### src/rtl/fifo_sync_param_pkg.sv
// Shared types and sizing helpers for the parametrised synchronous FIFO.
// Imported by the interface, the storage array and the FIFO top.
package fifo_pkg;

  typedef enum logic {
    MODE_STD  = 1'b0,
    MODE_FWFT = 1'b1
  } read_mode_e;

  // Occupancy must be able to hold the value FIFO_DEPTH itself, not just DEPTH-1.
  function automatic int cnt_width(input int depth);
    return $clog2(depth + 1);
  endfunction

  function automatic int addr_width(input int depth);
    return (depth <= 2) ? 1 : $clog2(depth);
  endfunction

endpackage

### src/rtl/fifo_sync_param_if.sv
// Stream-side handshake, data and status bundle of fifo_sync_param.
// master = producer/consumer side, slave = the FIFO.
interface fifo_sync_param_if #(
  parameter int FIFO_WIDTH = 16,
  parameter int FIFO_DEPTH = 8
);
  import fifo_pkg::*;

  localparam int CNT_W = cnt_width(FIFO_DEPTH);

  logic                  flush;
  logic                  wr_en;
  logic                  rd_en;
  logic [FIFO_WIDTH-1:0] data_in;
  logic [FIFO_WIDTH-1:0] data_out;
  logic                  wr_ack;
  logic                  overflow;
  logic                  underflow;
  logic                  full;
  logic                  empty;
  logic                  almostfull;
  logic                  almostempty;
  logic [CNT_W-1:0]      count;

  modport master (
    output flush, wr_en, rd_en, data_in,
    input  data_out, wr_ack, overflow, underflow,
    input  full, empty, almostfull, almostempty, count
  );

  modport slave (
    input  flush, wr_en, rd_en, data_in,
    output data_out, wr_ack, overflow, underflow,
    output full, empty, almostfull, almostempty, count
  );

endinterface

### src/rtl/fifo_sync_param_mem.sv
// Storage array: one synchronous write port, one asynchronous read port.
// Contents are deliberately not reset.
module fifo_mem
  import fifo_pkg::*;
#(
  parameter int FIFO_WIDTH = 16,
  parameter int FIFO_DEPTH = 8,
  localparam int ADDR_W    = addr_width(FIFO_DEPTH)
) (
  input  logic                  clk,
  input  logic                  wr_en,
  input  logic [ADDR_W-1:0]     wr_addr,
  input  logic [FIFO_WIDTH-1:0] wr_data,
  input  logic [ADDR_W-1:0]     rd_addr,
  output logic [FIFO_WIDTH-1:0] rd_data
);

  logic [FIFO_WIDTH-1:0] mem [FIFO_DEPTH];

  always_ff @(posedge clk) begin
    if (wr_en) begin
      mem[wr_addr] <= wr_data;
    end
  end

  assign rd_data = mem[rd_addr];

endmodule

### src/rtl/fifo_sync_param.sv
// Synchronous FIFO with arbitrary depth, programmable almost flags, flush
// and selectable standard / first-word-fall-through read mode.
module fifo_sync_param
  import fifo_pkg::*;
#(
  parameter int FIFO_WIDTH = 16,
  parameter int FIFO_DEPTH = 8,
  parameter int AF_LEVEL   = FIFO_DEPTH - 1,
  parameter int AE_LEVEL   = 1,
  parameter int FWFT       = 0
) (
  input  logic               clk,
  input  logic               rst_n,
  fifo_sync_param_if.slave   bus
);

  localparam int CNT_W  = cnt_width(FIFO_DEPTH);
  localparam int ADDR_W = addr_width(FIFO_DEPTH);
  localparam read_mode_e READ_MODE = (FWFT != 0) ? MODE_FWFT : MODE_STD;

  localparam logic [ADDR_W-1:0] LAST_ADDR = ADDR_W'(FIFO_DEPTH - 1);
  localparam logic [CNT_W-1:0]  DEPTH_CNT = CNT_W'(FIFO_DEPTH);
  localparam logic [CNT_W-1:0]  AF_CNT    = CNT_W'(AF_LEVEL);
  localparam logic [CNT_W-1:0]  AE_CNT    = CNT_W'(AE_LEVEL);

  if (FIFO_DEPTH < 2) begin : g_bad_depth
    $error("fifo_sync_param: FIFO_DEPTH must be >= 2");
  end
  if (AF_LEVEL < 1 || AF_LEVEL > FIFO_DEPTH) begin : g_bad_af
    $error("fifo_sync_param: AF_LEVEL must be in 1..FIFO_DEPTH");
  end
  if (AE_LEVEL < 0 || AE_LEVEL > FIFO_DEPTH - 1) begin : g_bad_ae
    $error("fifo_sync_param: AE_LEVEL must be in 0..FIFO_DEPTH-1");
  end

  logic [ADDR_W-1:0]     wr_ptr;
  logic [ADDR_W-1:0]     rd_ptr;
  logic [CNT_W-1:0]      count_q;
  logic                  full_w;
  logic                  empty_w;
  logic                  wr_acc;
  logic                  rd_acc;
  logic [FIFO_WIDTH-1:0] mem_rdata;

  // Depth need not be a power of two, so wrap is an explicit compare.
  function automatic logic [ADDR_W-1:0] next_ptr(input logic [ADDR_W-1:0] ptr);
    return (ptr == LAST_ADDR) ? '0 : ptr + ADDR_W'(1);
  endfunction

  assign full_w  = (count_q == DEPTH_CNT);
  assign empty_w = (count_q == '0);

  assign wr_acc = bus.wr_en && !full_w  && !bus.flush;
  assign rd_acc = bus.rd_en && !empty_w && !bus.flush;

  assign bus.full        = full_w;
  assign bus.empty       = empty_w;
  assign bus.almostfull  = (count_q >= AF_CNT);
  assign bus.almostempty = (count_q <= AE_CNT);
  assign bus.count       = count_q;

  always_ff @(posedge clk or negedge rst_n) begin
    if (!rst_n) begin
      wr_ptr  <= '0;
      rd_ptr  <= '0;
      count_q <= '0;
    end else if (bus.flush) begin
      wr_ptr  <= '0;
      rd_ptr  <= '0;
      count_q <= '0;
    end else begin
      if (wr_acc) begin
        wr_ptr <= next_ptr(wr_ptr);
      end
      if (rd_acc) begin
        rd_ptr <= next_ptr(rd_ptr);
      end
      case ({wr_acc, rd_acc})
        2'b10:   count_q <= count_q + CNT_W'(1);
        2'b01:   count_q <= count_q - CNT_W'(1);
        default: count_q <= count_q;
      endcase
    end
  end

  // Pulses describe the previous cycle's request; a flush cycle reports nothing.
  always_ff @(posedge clk or negedge rst_n) begin
    if (!rst_n) begin
      bus.wr_ack    <= 1'b0;
      bus.overflow  <= 1'b0;
      bus.underflow <= 1'b0;
    end else begin
      bus.wr_ack    <= wr_acc;
      bus.overflow  <= bus.wr_en && full_w  && !bus.flush;
      bus.underflow <= bus.rd_en && empty_w && !bus.flush;
    end
  end

  fifo_mem #(
    .FIFO_WIDTH (FIFO_WIDTH),
    .FIFO_DEPTH (FIFO_DEPTH)
  ) u_mem (
    .clk     (clk),
    .wr_en   (wr_acc),
    .wr_addr (wr_ptr),
    .wr_data (bus.data_in),
    .rd_addr (rd_ptr),
    .rd_data (mem_rdata)
  );

  if (READ_MODE == MODE_FWFT) begin : g_fwft
    assign bus.data_out = empty_w ? '0 : mem_rdata;
  end else begin : g_std
    logic [FIFO_WIDTH-1:0] dout_q;

    always_ff @(posedge clk or negedge rst_n) begin
      if (!rst_n) begin
        dout_q <= '0;
      end else if (rd_acc) begin
        dout_q <= mem_rdata;
      end
    end

    assign bus.data_out = dout_q;
  end

endmodule

### src/flat_wrapper.sv
// flat-port wrapper written by rule: the top's interface ports become plain ports
module fifo_sync_param_flat import fifo_pkg::*;
#(
  parameter int FIFO_WIDTH = 16,
  parameter int FIFO_DEPTH = 8,
  parameter int AF_LEVEL   = FIFO_DEPTH - 1,
  parameter int AE_LEVEL   = 1,
  parameter int FWFT       = 0
)
  (clk, rst_n, bus_flush, bus_wr_en, bus_rd_en, bus_data_in, bus_data_out, bus_wr_ack, bus_overflow, bus_underflow, bus_full, bus_empty, bus_almostfull, bus_almostempty, bus_count);
  fifo_sync_param_if #(.FIFO_WIDTH(FIFO_WIDTH), .FIFO_DEPTH(FIFO_DEPTH)) bus_i ();
  input  logic clk;
  input  logic rst_n;
  input wire logic [$bits(bus_i.flush)-1:0] bus_flush;
  input wire logic [$bits(bus_i.wr_en)-1:0] bus_wr_en;
  input wire logic [$bits(bus_i.rd_en)-1:0] bus_rd_en;
  input wire logic [$bits(bus_i.data_in)-1:0] bus_data_in;
  output wire logic [$bits(bus_i.data_out)-1:0] bus_data_out;
  output wire logic [$bits(bus_i.wr_ack)-1:0] bus_wr_ack;
  output wire logic [$bits(bus_i.overflow)-1:0] bus_overflow;
  output wire logic [$bits(bus_i.underflow)-1:0] bus_underflow;
  output wire logic [$bits(bus_i.full)-1:0] bus_full;
  output wire logic [$bits(bus_i.empty)-1:0] bus_empty;
  output wire logic [$bits(bus_i.almostfull)-1:0] bus_almostfull;
  output wire logic [$bits(bus_i.almostempty)-1:0] bus_almostempty;
  output wire logic [$bits(bus_i.count)-1:0] bus_count;
  assign bus_i.flush = bus_flush;
  assign bus_i.wr_en = bus_wr_en;
  assign bus_i.rd_en = bus_rd_en;
  assign bus_i.data_in = bus_data_in;
  assign bus_data_out = bus_i.data_out;
  assign bus_wr_ack = bus_i.wr_ack;
  assign bus_overflow = bus_i.overflow;
  assign bus_underflow = bus_i.underflow;
  assign bus_full = bus_i.full;
  assign bus_empty = bus_i.empty;
  assign bus_almostfull = bus_i.almostfull;
  assign bus_almostempty = bus_i.almostempty;
  assign bus_count = bus_i.count;
  fifo_sync_param #(.FIFO_WIDTH(FIFO_WIDTH), .FIFO_DEPTH(FIFO_DEPTH), .AF_LEVEL(AF_LEVEL), .AE_LEVEL(AE_LEVEL), .FWFT(FWFT)) u_core (.clk(clk), .rst_n(rst_n), .bus(bus_i));
endmodule
### config.mk
export PLATFORM = asap7
export DESIGN_NAME = fifo_sync_param_flat
export DESIGN_NICKNAME = d
export VERILOG_FILES = /design/src/rtl/fifo_sync_param_pkg.sv /design/src/rtl/fifo_sync_param_if.sv /design/src/rtl/fifo_sync_param_mem.sv /design/src/rtl/fifo_sync_param.sv /design/src/flat_wrapper.sv
export SDC_FILE = /design/constraint.sdc
export NUM_CORES = 1
export LEC_CHECK = 0
export ABC_AREA = 0
export BUFFER_PORTS_ARGS = -buffer_cell BUFx4_ASAP7_75t_R
export CORE_MARGIN = 1.5
export CORE_UTILIZATION = 60
export CORNER = TC
export CTS_CLUSTER_DIAMETER = 8
export DETAILED_ROUTE_END_ITERATION = 10
export GPL_ROUTABILITY_DRIVEN = 1
export PLACE_DENSITY_LB_ADDON = 0.25
export SLEW_MARGIN = 20
export SYNTH_ARGS = -nofsm -noshare
export SYNTH_HDL_FRONTEND = slang
export SYNTH_SLANG_ARGS = --single-unit
### constraint.sdc
# times in ps, capacitances in fF
create_clock -name clk -period 630 [get_ports clk]
set_input_delay 94.5 -clock clk [delete_from_list [all_inputs] [get_ports clk]]
set_output_delay 94.5 -clock clk [all_outputs]
set_load 10 [all_outputs]
---- Word level (Yosys, flattened, before mapping) ----
Memory sizes are Yosys's and may differ from the RTL's. A register that Yosys moved wholly into a read port is not among the register bits.
Cells that the tools add are included.
operators by class
  reductions and logical operators ........ 16
  add/sub/neg operators ................... 4
  multiplexer cells ....................... 10
  equality and inequality tests ........... 5
  magnitude comparators ................... 2
operators by type and width
  cell                   count
  $mux W3                6
  $logic_and A1 B1 Y1    8
  $pmux W4 S2            1
  $add A3 B1 Y3 const B  2
  $eq A3 B3 Y1 const B   2
  $add A4 B1 Y4 const B  1
  $eq A4 B4 Y1 const B   1
  $ge A4 B3 Y1 const B   1
  $le A4 B1 Y1 const B   1
  $logic_not A1 Y1       4
  $logic_not A4 Y1       1
  $mux W4                1
  $reduce_bool A2 Y1     2
  $sub A4 B1 Y4 const B  1
  $reduce_bool A3 Y1     1
  $eq A2 B1 Y1 const B   1
  $eq A2 B2 Y1 const B   1
  $mux W1                2
word-level totals
  output and inout bits ................... 27
  RAM bits ................................ 128
  memories ................................ 1
  flip-flop bits (word level) ............. 13
memory list
  name              words  width  rd ports  clocked after Yosys merged registers in  wr ports  line                       source
  u_core.u_mem.mem  8      16     1         1                                        1         fifo_sync_param_mem.sv:18  logic [FIFO_WIDTH-1:0] mem [FIFO_DEPTH];

---- Logic depth before layout (Yosys ltp) ----
Gate-level depths: netlist (run 1).
  depth in word-level cells ............... 7
  gate-level depth with buffers ........... 9
  gate-level depth less buffers ........... 6

---- Cells and area by module ----
From an unflattened synthesis (run 1), not the netlist that was laid out.
second synthesis, totals
  cells, all modules ...................... 810
  area total of the unflattened synthesis .. 106.930 µm²
by module, submodules not included
  module           sequential area each (µm²)  instances  area each (µm²)  cells an instance
  fifo_mem         37.325                      1          84.316           652
  fifo_sync_param  10.993                      1          22.614           158

---- Worst setup path before layout (run 1) ----
OpenSTA, ideal clock, no wires.
  path type ............................... register to register
  start ................................... register u_core.count_q[3], in the netlist u_core.bus.count[3]
  end ..................................... memory u_core.u_mem.mem[7][12]
  clock period less this slack ............ 297.8 ps
  required time ........................... 612.0 ps
  data arrival time ....................... 279.8 ps
  stages on the path, launching flop included .. 8
  library setup time ...................... 18.0 ps
  path slack .............................. 332.2 ps
  cells stage by stage .................... DFFASRHQNx1 > INVx2 > AO211x2 > OR4x1 > BUFx2 > BUFx2 > NAND2x1 > OA21x2
on the way
  longest elaborated chain between the ends .. 6
ends and longest elaborated chain
  item                               line                       source
  start, declared                    fifo_sync_param.sv:38      logic [CNT_W-1:0] count_q;
  start signal, assigned             fifo_sync_param.sv:79      2'b10: count_q <= count_q + CNT_W'(1);
  start signal, assigned             fifo_sync_param.sv:80      2'b01: count_q <= count_q - CNT_W'(1);
  start signal, assigned             fifo_sync_param.sv:81      default: count_q <= count_q;
  $eq A4 B4 Y1                       fifo_sync_param.sv:50      assign full_w = (count_q == DEPTH_CNT);
  $logic_not A1 Y1                   fifo_sync_param.sv:53      assign wr_acc = bus.wr_en && !full_w && !bus.flush;
  $logic_and A1 B1 Y1 (2 in series)  fifo_sync_param.sv:53
  $mux W1                            fifo_sync_param_mem.sv:21  if (wr_en) begin
  $mux W1 (not written as such)      fifo_sync_param_mem.sv:22  mem[wr_addr] <= wr_data;
  end, declared                      fifo_sync_param_mem.sv:18
Every way passes these cells.

---- Final worst setup path (run 1) ----
  start ................................... register u_core.count_q[0], in the netlist u_core.bus.count[0]
  end ..................................... memory u_core.u_mem.mem[6][14]
The elaborated chain is that of the path after synthesis.

==> results of run 1 <==
==> cells by family (layout without fill, tap and decap cells) <==
family          count (synthesis)  in the layout  synth area share [%]
buf+inv                       170            185                  9.55
xor+xnor                        2              2                 0.299
flops                         157            157                  45.1
compound gates                223            223                  21.9
simple gates                  277            277                  23.2
other cells                     1             29                0.0408
==> area by class of cell <==
class | count | area share (%)
Clock buffer | 27 | 4.32
Clock inverter | 5 | 0.413
Inverter | 98 | 3.73
Multi-Input combinational cell | 502 | 41.7
Sequential cell | 157 | 41.5
Tap cell | 98 | 2.46
Tie cell | 29 | 1.09
Timing Repair Buffer | 55 | 4.72
==> worst paths after layout <==
check | from | endpoint
min in group clk | bus_flush | u_core.bus.count[3]$_DFFE_PN0P_
setup / recovery | u_core.bus.count[0]$_DFFE_PN0P_ | u_core.u_mem.mem[6][14]$_DFFE_PP_
max in group asynchronous | rst_n | u_core.bus.data_out[8]$_DFFE_PN0P_
hold reg to reg | u_core.u_mem.mem[6][7]$_DFFE_PP_ | u_core.u_mem.mem[6][7]$_DFFE_PP_
hold / removal | rst_n | u_core.bus.overflow$_DFF_PN0_
setup reg to reg | u_core.bus.count[0]$_DFFE_PN0P_ | u_core.u_mem.mem[6][14]$_DFFE_PP_
==> stage by stage <==
step	total power, mW	cells	hold WS, ps	setup slack [ps]	instance area (um2)
detailed placement	0.754	939	52.5	212	111
finish	1.02	971	20.2	211	116
global placement	0.751	939	52.1	217	111
floorplan	0.701	858	51.0	332	108
global route	1.05	971	15.9	195	116
CTS	1.03	971	18.8	213	116
==> layer usage <==
| layer | routed length (um) | part of all wire [%] |
|---|---|---|
| M2 | 748 | 39 |
| M3 | 924 | 48 |
| M4 | 226 | 12 |
| M5 | 39 | 2.0 |
| M6 | 0 | 0 |
| M7 | 0 | 0 |
==> flip-flops by register name (all words and copies together), names as in the netlist <==
name and count:
u_core.wr_ptr 3, u_core.rd_ptr 3, u_core.bus.data_out 16, u_core.bus.wr_ack 1
u_core.bus.count 4, u_core.u_mem.mem 128, u_core.bus.underflow 1, u_core.bus.overflow 1
==> cells in the final DEF, fill, tap and decap left out, types with 9 or more instances in the layout <==
master,n
INVx1,95
BUFx4,48
OA211x2,67
DFFASRHQNx1,29
TIEHIx1,29
BUFx10,19
NAND2x1,150
NOR2x1,67
OA21x2,65
OR3x1,9
AO21x1,50
AO21x2,20
OR4x1,24
DFFHQNx1,128
OAI21x1,18
==> report_power, final <==
group | leakage (nW) | switching [mW] | internal [mW]
registers | 33.0 | 0.0512 | 0.387
logic | 60.6 | 0.162 | 0.145
clock network | 7.94 | 0.113 | 0.165
total | 101 | 0.326 | 0.698
==> Yosys cell counts (all sizes together) <==
master and n:
AO21 70, OA21 65, BUF 72, XNOR2 2
AND3 9, TIEHI 1, AO211 1, DFFHQN 128
NAND2 150, OA211 67, AND2 8, OR5 1
NOR2 67, OR2 2, OR3 9, AOI21 2
INV 98, AND4 6, OR4 24, OAI21 18
DFFASRHQN 29, NAND3 1
==> critical path: stages, from the launching register on <==
cell and delay (ps):
DFFASRHQNx1 98, AND3x2 40, AO211x2 37, INVx3 24, AND4x1 98, BUFx3 66
NAND2x1 21, OAI21x1 11
==> impl_metrics.json, run 1 <==
{
  "status": "complete, no violations",
  "max-slew-margin-rel_pct": 33.7,
  "hold_viol_final": 0,
  "fp-row-count": 49,
  "detail-route-antenna-nets": 0,
  "synth_seq_area_share_pct": 45.1,
  "multiInputGateArea_um2": 48.6,
  "synth_top_area_share_pct": 34.8,
  "cp_max_fo": 18,
  "m3_usage_pct": 17.8,
  "setup_violations": 0,
  "dieArea_um2": 268,
  "cts_sinks": 157,
  "synth_top_area_cell": "DFFHQNx1",
  "io_pins": 48,
  "max_cap_violations": 0,
  "ys_ff_latch": 157,
  "chipWidth_um": 16.4,
  "start_util_pct": 60.7,
  "p_leak_nw": 101,
  "rsz0062_at_grt": "no",
  "avgRoutedWirePerCell_um": 2.00,
  "fmaxAchievable_mhz": 2390,
  "clock_skew_ps": 5.65,
  "wirelength_um": 1940,
  "drtIter0Drc": 145,
  "worst-setup-path-type": "reg2reg",
  "utilization_pct": 65.9,
  "dr.pass1.iters": 3,
  "crit_path_end_kind": "flip-flop",
  "die_h_um": 16.4,
  "grt_pass1_vias": 6491,
  "period_share_pct": 66.5,
  "grt.busiest_layer": "M2",
  "core_um2": 176,
  "cts_resized": 0,
  "vias": 6939,
  "period_needed_ps": 419,
  "clkTransAtPathRegs_ps": 15,
  "tns_ps": 0,
  "syn2layout_area_growth_pct": 8.59,
  "grt_max_degree": 66,
  "diodes": 0,
  "yosysWarnings": 1,
  "tightest_slew_ps": 212,
  "gp_congestion": 0.549,
  "vias_per_cell": 7.15,
  "synthTopCellsByArea": "DFFHQNx1, NAND2x1, DFFASRHQNx1",
  "power_density_nw_per_um2": 8800,
  "cts_tree": "built",
  "required_ps": 698,
  "min_path_type": "in2async",
  "grt.total_usage_pct": 9.16,
  "grtUsagem2_pct": 21.4,
  "gr-total-overflow": 0,
  "fill_cells": 890,
  "clock_latency_ps": 85,
  "dp_hpwl_um": 1280,
  "layout-drive-gt1-share_pct": 29.6,
  "ys_types": 30,
  "io_buffers": 47,
  "synth_area_um2": 107,
  "synth_cells": 830,
  "hold_buffers": 0,
  "finalMaxSlewViolations": 0,
  "startpoint_type": "flip-flop",
  "drc": 0,
  "cts_buffer_depth": 2,
  "seq_area_um2": 48.3,
  "cts_htree_levels": 4,
  "cts-root-buf": "BUFx4",
  "worstPathArrival_ps": 487,
  "grt_pass1_wl_um": 3160,
  "m4_usage_pct": 3.41,
  "rrSetupSlack_ps": 211,
  "post-cts-setup-buffers": 0,
  "avgSynthCellArea_um2": 0.129,
  "peakVddDrop_mv": 2.46,
  "nNetsFinal": 881,
  "cts_buffers": 17,
  "reg2reg_depth": 7
}
(Power assumes the default switching activity.)
==> inputs of run 2 (changes only) <==
- clock period: 630 -> 390 ps (I/O delays scaled with it)
==> impl_metrics.json, run 2 (synthesis results as in run 1) <==
{
  "nNetsFinal": 892,
  "finalWorstSetupSlack_ps": 62.1,
  "die_h_um": 16.4,
  "cts_buffer_depth": 2,
  "period_needed_ps": 328,
  "mostFrequentLayoutCells": "NAND2x1, DFFHQNx1, INVx1",
  "max-slew-margin-rel_pct": 57.3,
  "p_leak_nw": 105,
  "cp_slowest_cell": "DFFASRHQNx1",
  "cts-root-buf": "BUFx4",
  "cts_tree": "built",
  "dpl_worst_slack_ps": 69.3,
  "dp_hpwl_um": 1260,
  "tightest_slew_ps": 137,
  "tns_ps": 0,
  "clock_latency_ps": 84,
  "grt_pass1_wl_um": 3060,
  "pwr-share-seq_pct": 41.2,
  "critPathBufInv": 2,
  "cp_top_family": "buffers and inverters",
  "post-cts-setup-buffers": 0,
  "required_ps": 332,
  "vias": 6979,
  "dieArea_um2": 268,
  "power_density_nw_per_um2": 14400,
  "crit_chain": "BUFx3, OR3x1, NAND2x1, BUFx4",
  "cts_resized": 0,
  "gr-total-overflow": 0,
  "rsz0062_at_grt": "no",
  "dr.pass1.iters": 4,
  "max_cap_violations": 0,
  "core_um2": 176,
  "cts_htree_levels": 4,
  "cp_max_fo": 12,
  "clock_skew_ps": 5.18,
  "cts_buffers": 17,
  "finalMaxSlewViolations": 0,
  "grt_max_degree": 66,
  "status": "complete, no violations",
  "clkTransAtPathRegs_ps": 15,
  "fin_cells": 982,
  "p_int_mw": 1.18,
  "io_pins": 48,
  "hold_viol_final": 0,
  "pwr-share-clk_pct": 29.1,
  "combPwrFrac_pct": 29.8,
  "largest_register_ffs": 128,
  "vias_per_cell": 7.11,
  "worstPathArrival_ps": 269,
  "grt_pass1_vias": 6270,
  "hold_buffers": 4,
  "layout-drive-gt1-share_pct": 30.4,
  "p_switching_mw": 0.529,
  "startpoint_type": "flip-flop",
  "setup_violations": 0,
  "placed_cells": 946,
  "final_common_cell": "NAND2x1",
  "crit_path_end_kind": "output pin",
  "avgRoutedWirePerCell_um": 1.94,
  "regMostFlops": "u_core.u_mem.mem",
  "detail-route-antenna-nets": 0,
  "drc": 0,
  "worst-setup-path-type": "reg2out",
  "peakVddDrop_mv": 4.47,
  "drtIter0Drc": 180,
  "min_path_type": "in2reg",
  "diodes": 0,
  "switching_share_pct": 31.0,
  "cts_sinks": 157,
  "start_util_pct": 60.7,
  "chipWidth_um": 16.4,
  "period_share_pct": 84.1,
  "syn2layout_area_growth_pct": 10.4,
  "io_buffers": 47,
  "wirelength_um": 1910,
  "fp-row-count": 49,
  "fmaxAchievable_mhz": 3050,
  "cpPeakStageDelay_ps": 62,
  "gp_congestion": 0.549,
  "grt.total_usage_pct": 8.80
}
## run 2: path summary, 6_finish.rpt
kind,from,to,slack (ps),depth (start not counted)
setup / recovery,u_core.bus.count[0]$_DFFE_PN0P_,bus_almostfull,62,4
hold / removal,bus_rd_en,u_core.bus.underflow$_DFF_PN0_,7,2
setup reg to reg,u_core.bus.count[3]$_DFFE_PN0P_,u_core.u_mem.mem[4][4]$_DFFE_PP_,67,7
hold reg to reg,u_core.u_mem.mem[6][10]$_DFFE_PP_,u_core.u_mem.mem[6][10]$_DFFE_PP_,53,1
max in group asynchronous,rst_n,u_core.wr_ptr[1]$_DFFE_PN0P_,316,4
min in group asynchronous,rst_n,u_core.bus.count[1]$_DFFE_PN0P_,12,3
## run 2: through the flow
step	instance area, um2	util (%)	power, mW	hold slack, ps
2_1_floorplan	108	-	1.13	37.3
5_1_grt	118	67.0	1.75	2.98
3_5_place_dp	112	63.4	1.22	52.7
4_1_cts	118	67.0	1.71	4.82
3_3_place_gp	112	63.4	1.22	52.0
6_report	118	67.0	1.71	7.28
## run 2: cell type report
cell class                 instances  area [um2]
timing repair buffer              66        6.75
clock buffer                      28        5.83
clock inverter                     4       0.335
tie                               29        1.27
tap                               98        2.86
fill                             886        58.2
sequential                       157        48.3
inverter                          98        4.34
multi-input combinational        502        48.6
## run 2: power by group through the flow
stage               registers, mW  logic, mW  clock network (mW)
floorplan                   0.708      0.425                   0
global placement            0.715      0.502                   0
detailed placement          0.717      0.505                   0
CTS                         0.704      0.509               0.498
global route                0.709      0.529               0.511
finish                      0.703      0.508               0.496
## run 2: per-layer routing
metal	up-vias	share of wire [%]	wire length [um]	global-route usage, %
M7	-	0	0	0
M5	0	1.9	37	2.18
M4	46	12	220	2.90
M2	3805	39	746	21.3
M3	372	47	900	16.8
M6	0	0	0	0
M1	2756	-	-	-
==> inputs of run 3 (changes only) <==
- clock period: 390 -> 310 ps (I/O delays scaled with it)
==> impl_metrics.json, run 3 (synthesis results as in run 1) <==
{
  "status": "complete, no violations",
  "required_ps": 384,
  "min_path_type": "in2reg",
  "max_cap_violations": 0,
  "tns_ps": 0,
  "fin_cells": 1010,
  "peakVddDrop_mv": 4.91,
  "dp_hpwl_um": 1300,
  "setup_violations": 0,
  "cp_slowest_cell": "DFFASRHQNx1",
  "wirelength_um": 1950,
  "placed_cells": 952,
  "cp_top_family": "simple AND/OR/NAND/NOR gates",
  "final_common_cell": "NAND2x1",
  "cts_sinks": 157,
  "cpPeakStageDelay_ps": 65,
  "grt_max_degree": 66,
  "syn2layout_area_growth_pct": 11.6,
  "r2r_start": "u_core.bus.count[0]$_DFFE_PN0P_",
  "p_int_mw": 1.40,
  "holdCritStartpoint": "bus_flush",
  "avgRoutedWirePerCell_um": 1.93,
  "grt_pass1_wl_um": 3100,
  "drc": 0,
  "critPathBufInv": 2,
  "clkTransAtPathRegs_ps": 14,
  "power_density_nw_per_um2": 17100,
  "dr.pass1.iters": 4,
  "start_util_pct": 60.7,
  "pwr-share-clk_pct": 24.9,
  "cp_max_fo": 32,
  "startpoint_type": "flip-flop",
  "cts_buffer_depth": 2,
  "clock_skew_ps": 4.95,
  "layout-drive-gt1-share_pct": 32.6,
  "vias": 7039,
  "drtIter0Drc": 204,
  "reg2reg_depth": 7,
  "p_leak_nw": 108,
  "die_h_um": 16.4,
  "diodes": 0,
  "gr-total-overflow": 0,
  "grt.total_usage_pct": 9.00,
  "switching_share_pct": 32.0,
  "finalMaxSlewViolations": 0,
  "combPwrFrac_pct": 32.0,
  "rrSetupSlack_ps": 7,
  "stdcell_area_um2": 120,
  "pwr-share-seq_pct": 43.2,
  "fill_cells": 951,
  "dieArea_um2": 268,
  "fmaxAchievable_mhz": 3300,
  "hold_path_end": "u_core.bus.count[0]$_DFFE_PN0P_",
  "core_um2": 176,
  "rsz0062_at_grt": "yes",
  "period_needed_ps": 303,
  "largest_register_ffs": 128,
  "place_area_um2": 113,
  "gp_congestion": 0.562,
  "cts_tree": "built",
  "vias_per_cell": 6.97,
  "detail-route-antenna-nets": 0,
  "worstPathArrival_ps": 377,
  "worst-setup-path-type": "reg2reg",
  "regMostFlops": "u_core.u_mem.mem",
  "clock_latency_ps": 84,
  "max-slew-margin-rel_pct": 58.2,
  "nNetsFinal": 921,
  "tightest_slew_ps": 134,
  "crit_chain": "AND3x2, AO211x2, INVx3, AND4x1, BUFx6f, NAND2x1, OAI21x1",
  "io_buffers": 47,
  "cts-root-buf": "BUFx4",
  "io_pins": 48,
  "mostFrequentLayoutCells": "NAND2x1, DFFHQNx1, INVx1",
  "worstReg2RegEnd": "u_core.u_mem.mem[6][8]$_DFFE_PP_",
  "period_share_pct": 97.7,
  "hold_viol_final": 0,
  "crit_path_end_kind": "flip-flop",
  "hold_depth": 3,
  "grt_pass1_vias": 6509,
  "cts_buffers": 17,
  "fp-row-count": 49,
  "chipWidth_um": 16.4,
  "cts_htree_levels": 4,
  "p_switching_mw": 0.655
}
run 3: power by group through the flow:
stage / clock network, mW / registers [mW] / logic (mW)
6_report: 0.510 / 0.886 / 0.655
3_5_place_dp: 0 / 0.902 / 0.640
5_1_grt: 0.532 / 0.894 / 0.683
4_1_cts: 0.515 / 0.887 / 0.647
3_3_place_gp: 0 / 0.900 / 0.634
2_1_floorplan: 0 / 0.890 / 0.534
run 3: how the worst max path moves through the flow:
stage,start,end,slack (ps),cells after the start
detailed placement,u_core.bus.count[0]$_DFFE_PN0P_,u_core.u_mem.mem[1][14]$_DFFE_PP_,24,7
global route,u_core.bus.count[0]$_DFFE_PN0P_,bus_almostfull,-2,4
CTS,u_core.bus.count[0]$_DFFE_PN0P_,bus_almostfull,0.9,4
finish,u_core.bus.count[0]$_DFFE_PN0P_,u_core.u_mem.mem[6][8]$_DFFE_PP_,7,7
floorplan,u_core.bus.count[3]$_DFFE_PN0P_,u_core.u_mem.mem[7][12]$_DFFE_PP_,12,7
global placement,bus_wr_en,u_core.u_mem.mem[6][11]$_DFFE_PP_,30,8
run 3: per-layer routing:
metal / up-vias / global-route usage [%] / routed length (um)
M6: 0 / 0 / 0
M2: 3799 / 21.7 / 775
M1: 2813 / - / -
M4: 36 / 2.75 / 206
M3: 391 / 17.6 / 930
M5: 0 / 2.01 / 32
M7: - / 0 / 0
run 3: final cells by class:
| type | count | area [um2] | area share (%) |
|---|---|---|---|
| clock buffer | 26 | 4.49 | 3.75 |
| clock inverter | 5 | 0.365 | 0.305 |
| inverter | 98 | 4.34 | 3.63 |
| multi-input combinational | 502 | 48.6 | 40.6 |
| sequential | 157 | 48.3 | 40.4 |
| tap | 98 | 2.86 | 2.39 |
| tie | 29 | 1.27 | 1.06 |
| timing repair buffer | 95 | 9.43 | 7.88 |
run 3: stage by stage:
stage	hold WS [ps]	util [%]	power, mW	setup WS [ps]
6_report	10.2	67.8	2.05	7.23
3_3_place_gp	52.1	63.8	1.53	29.7
3_5_place_dp	52.7	63.8	1.54	23.8
2_1_floorplan	25.3	-	1.42	12.2
4_1_cts	0.869	67.4	2.05	0.943
5_1_grt	4.81	67.8	2.11	-1.97
run 3: worst min-delay path, cell delays in order:
cell,delay [ps]
BUFx2,13
BUFx4,31
NOR2x1,15
run 3: timing repair:
action                                  4_1_cts  5_1_grt
endpoints found under the setup margin        1        2
setup buffers                                 0        6
hold buffers                                 19        2
hold endpoints to repair                    102        7
pin swaps                                     0        2
gates resized for setup                       3        1
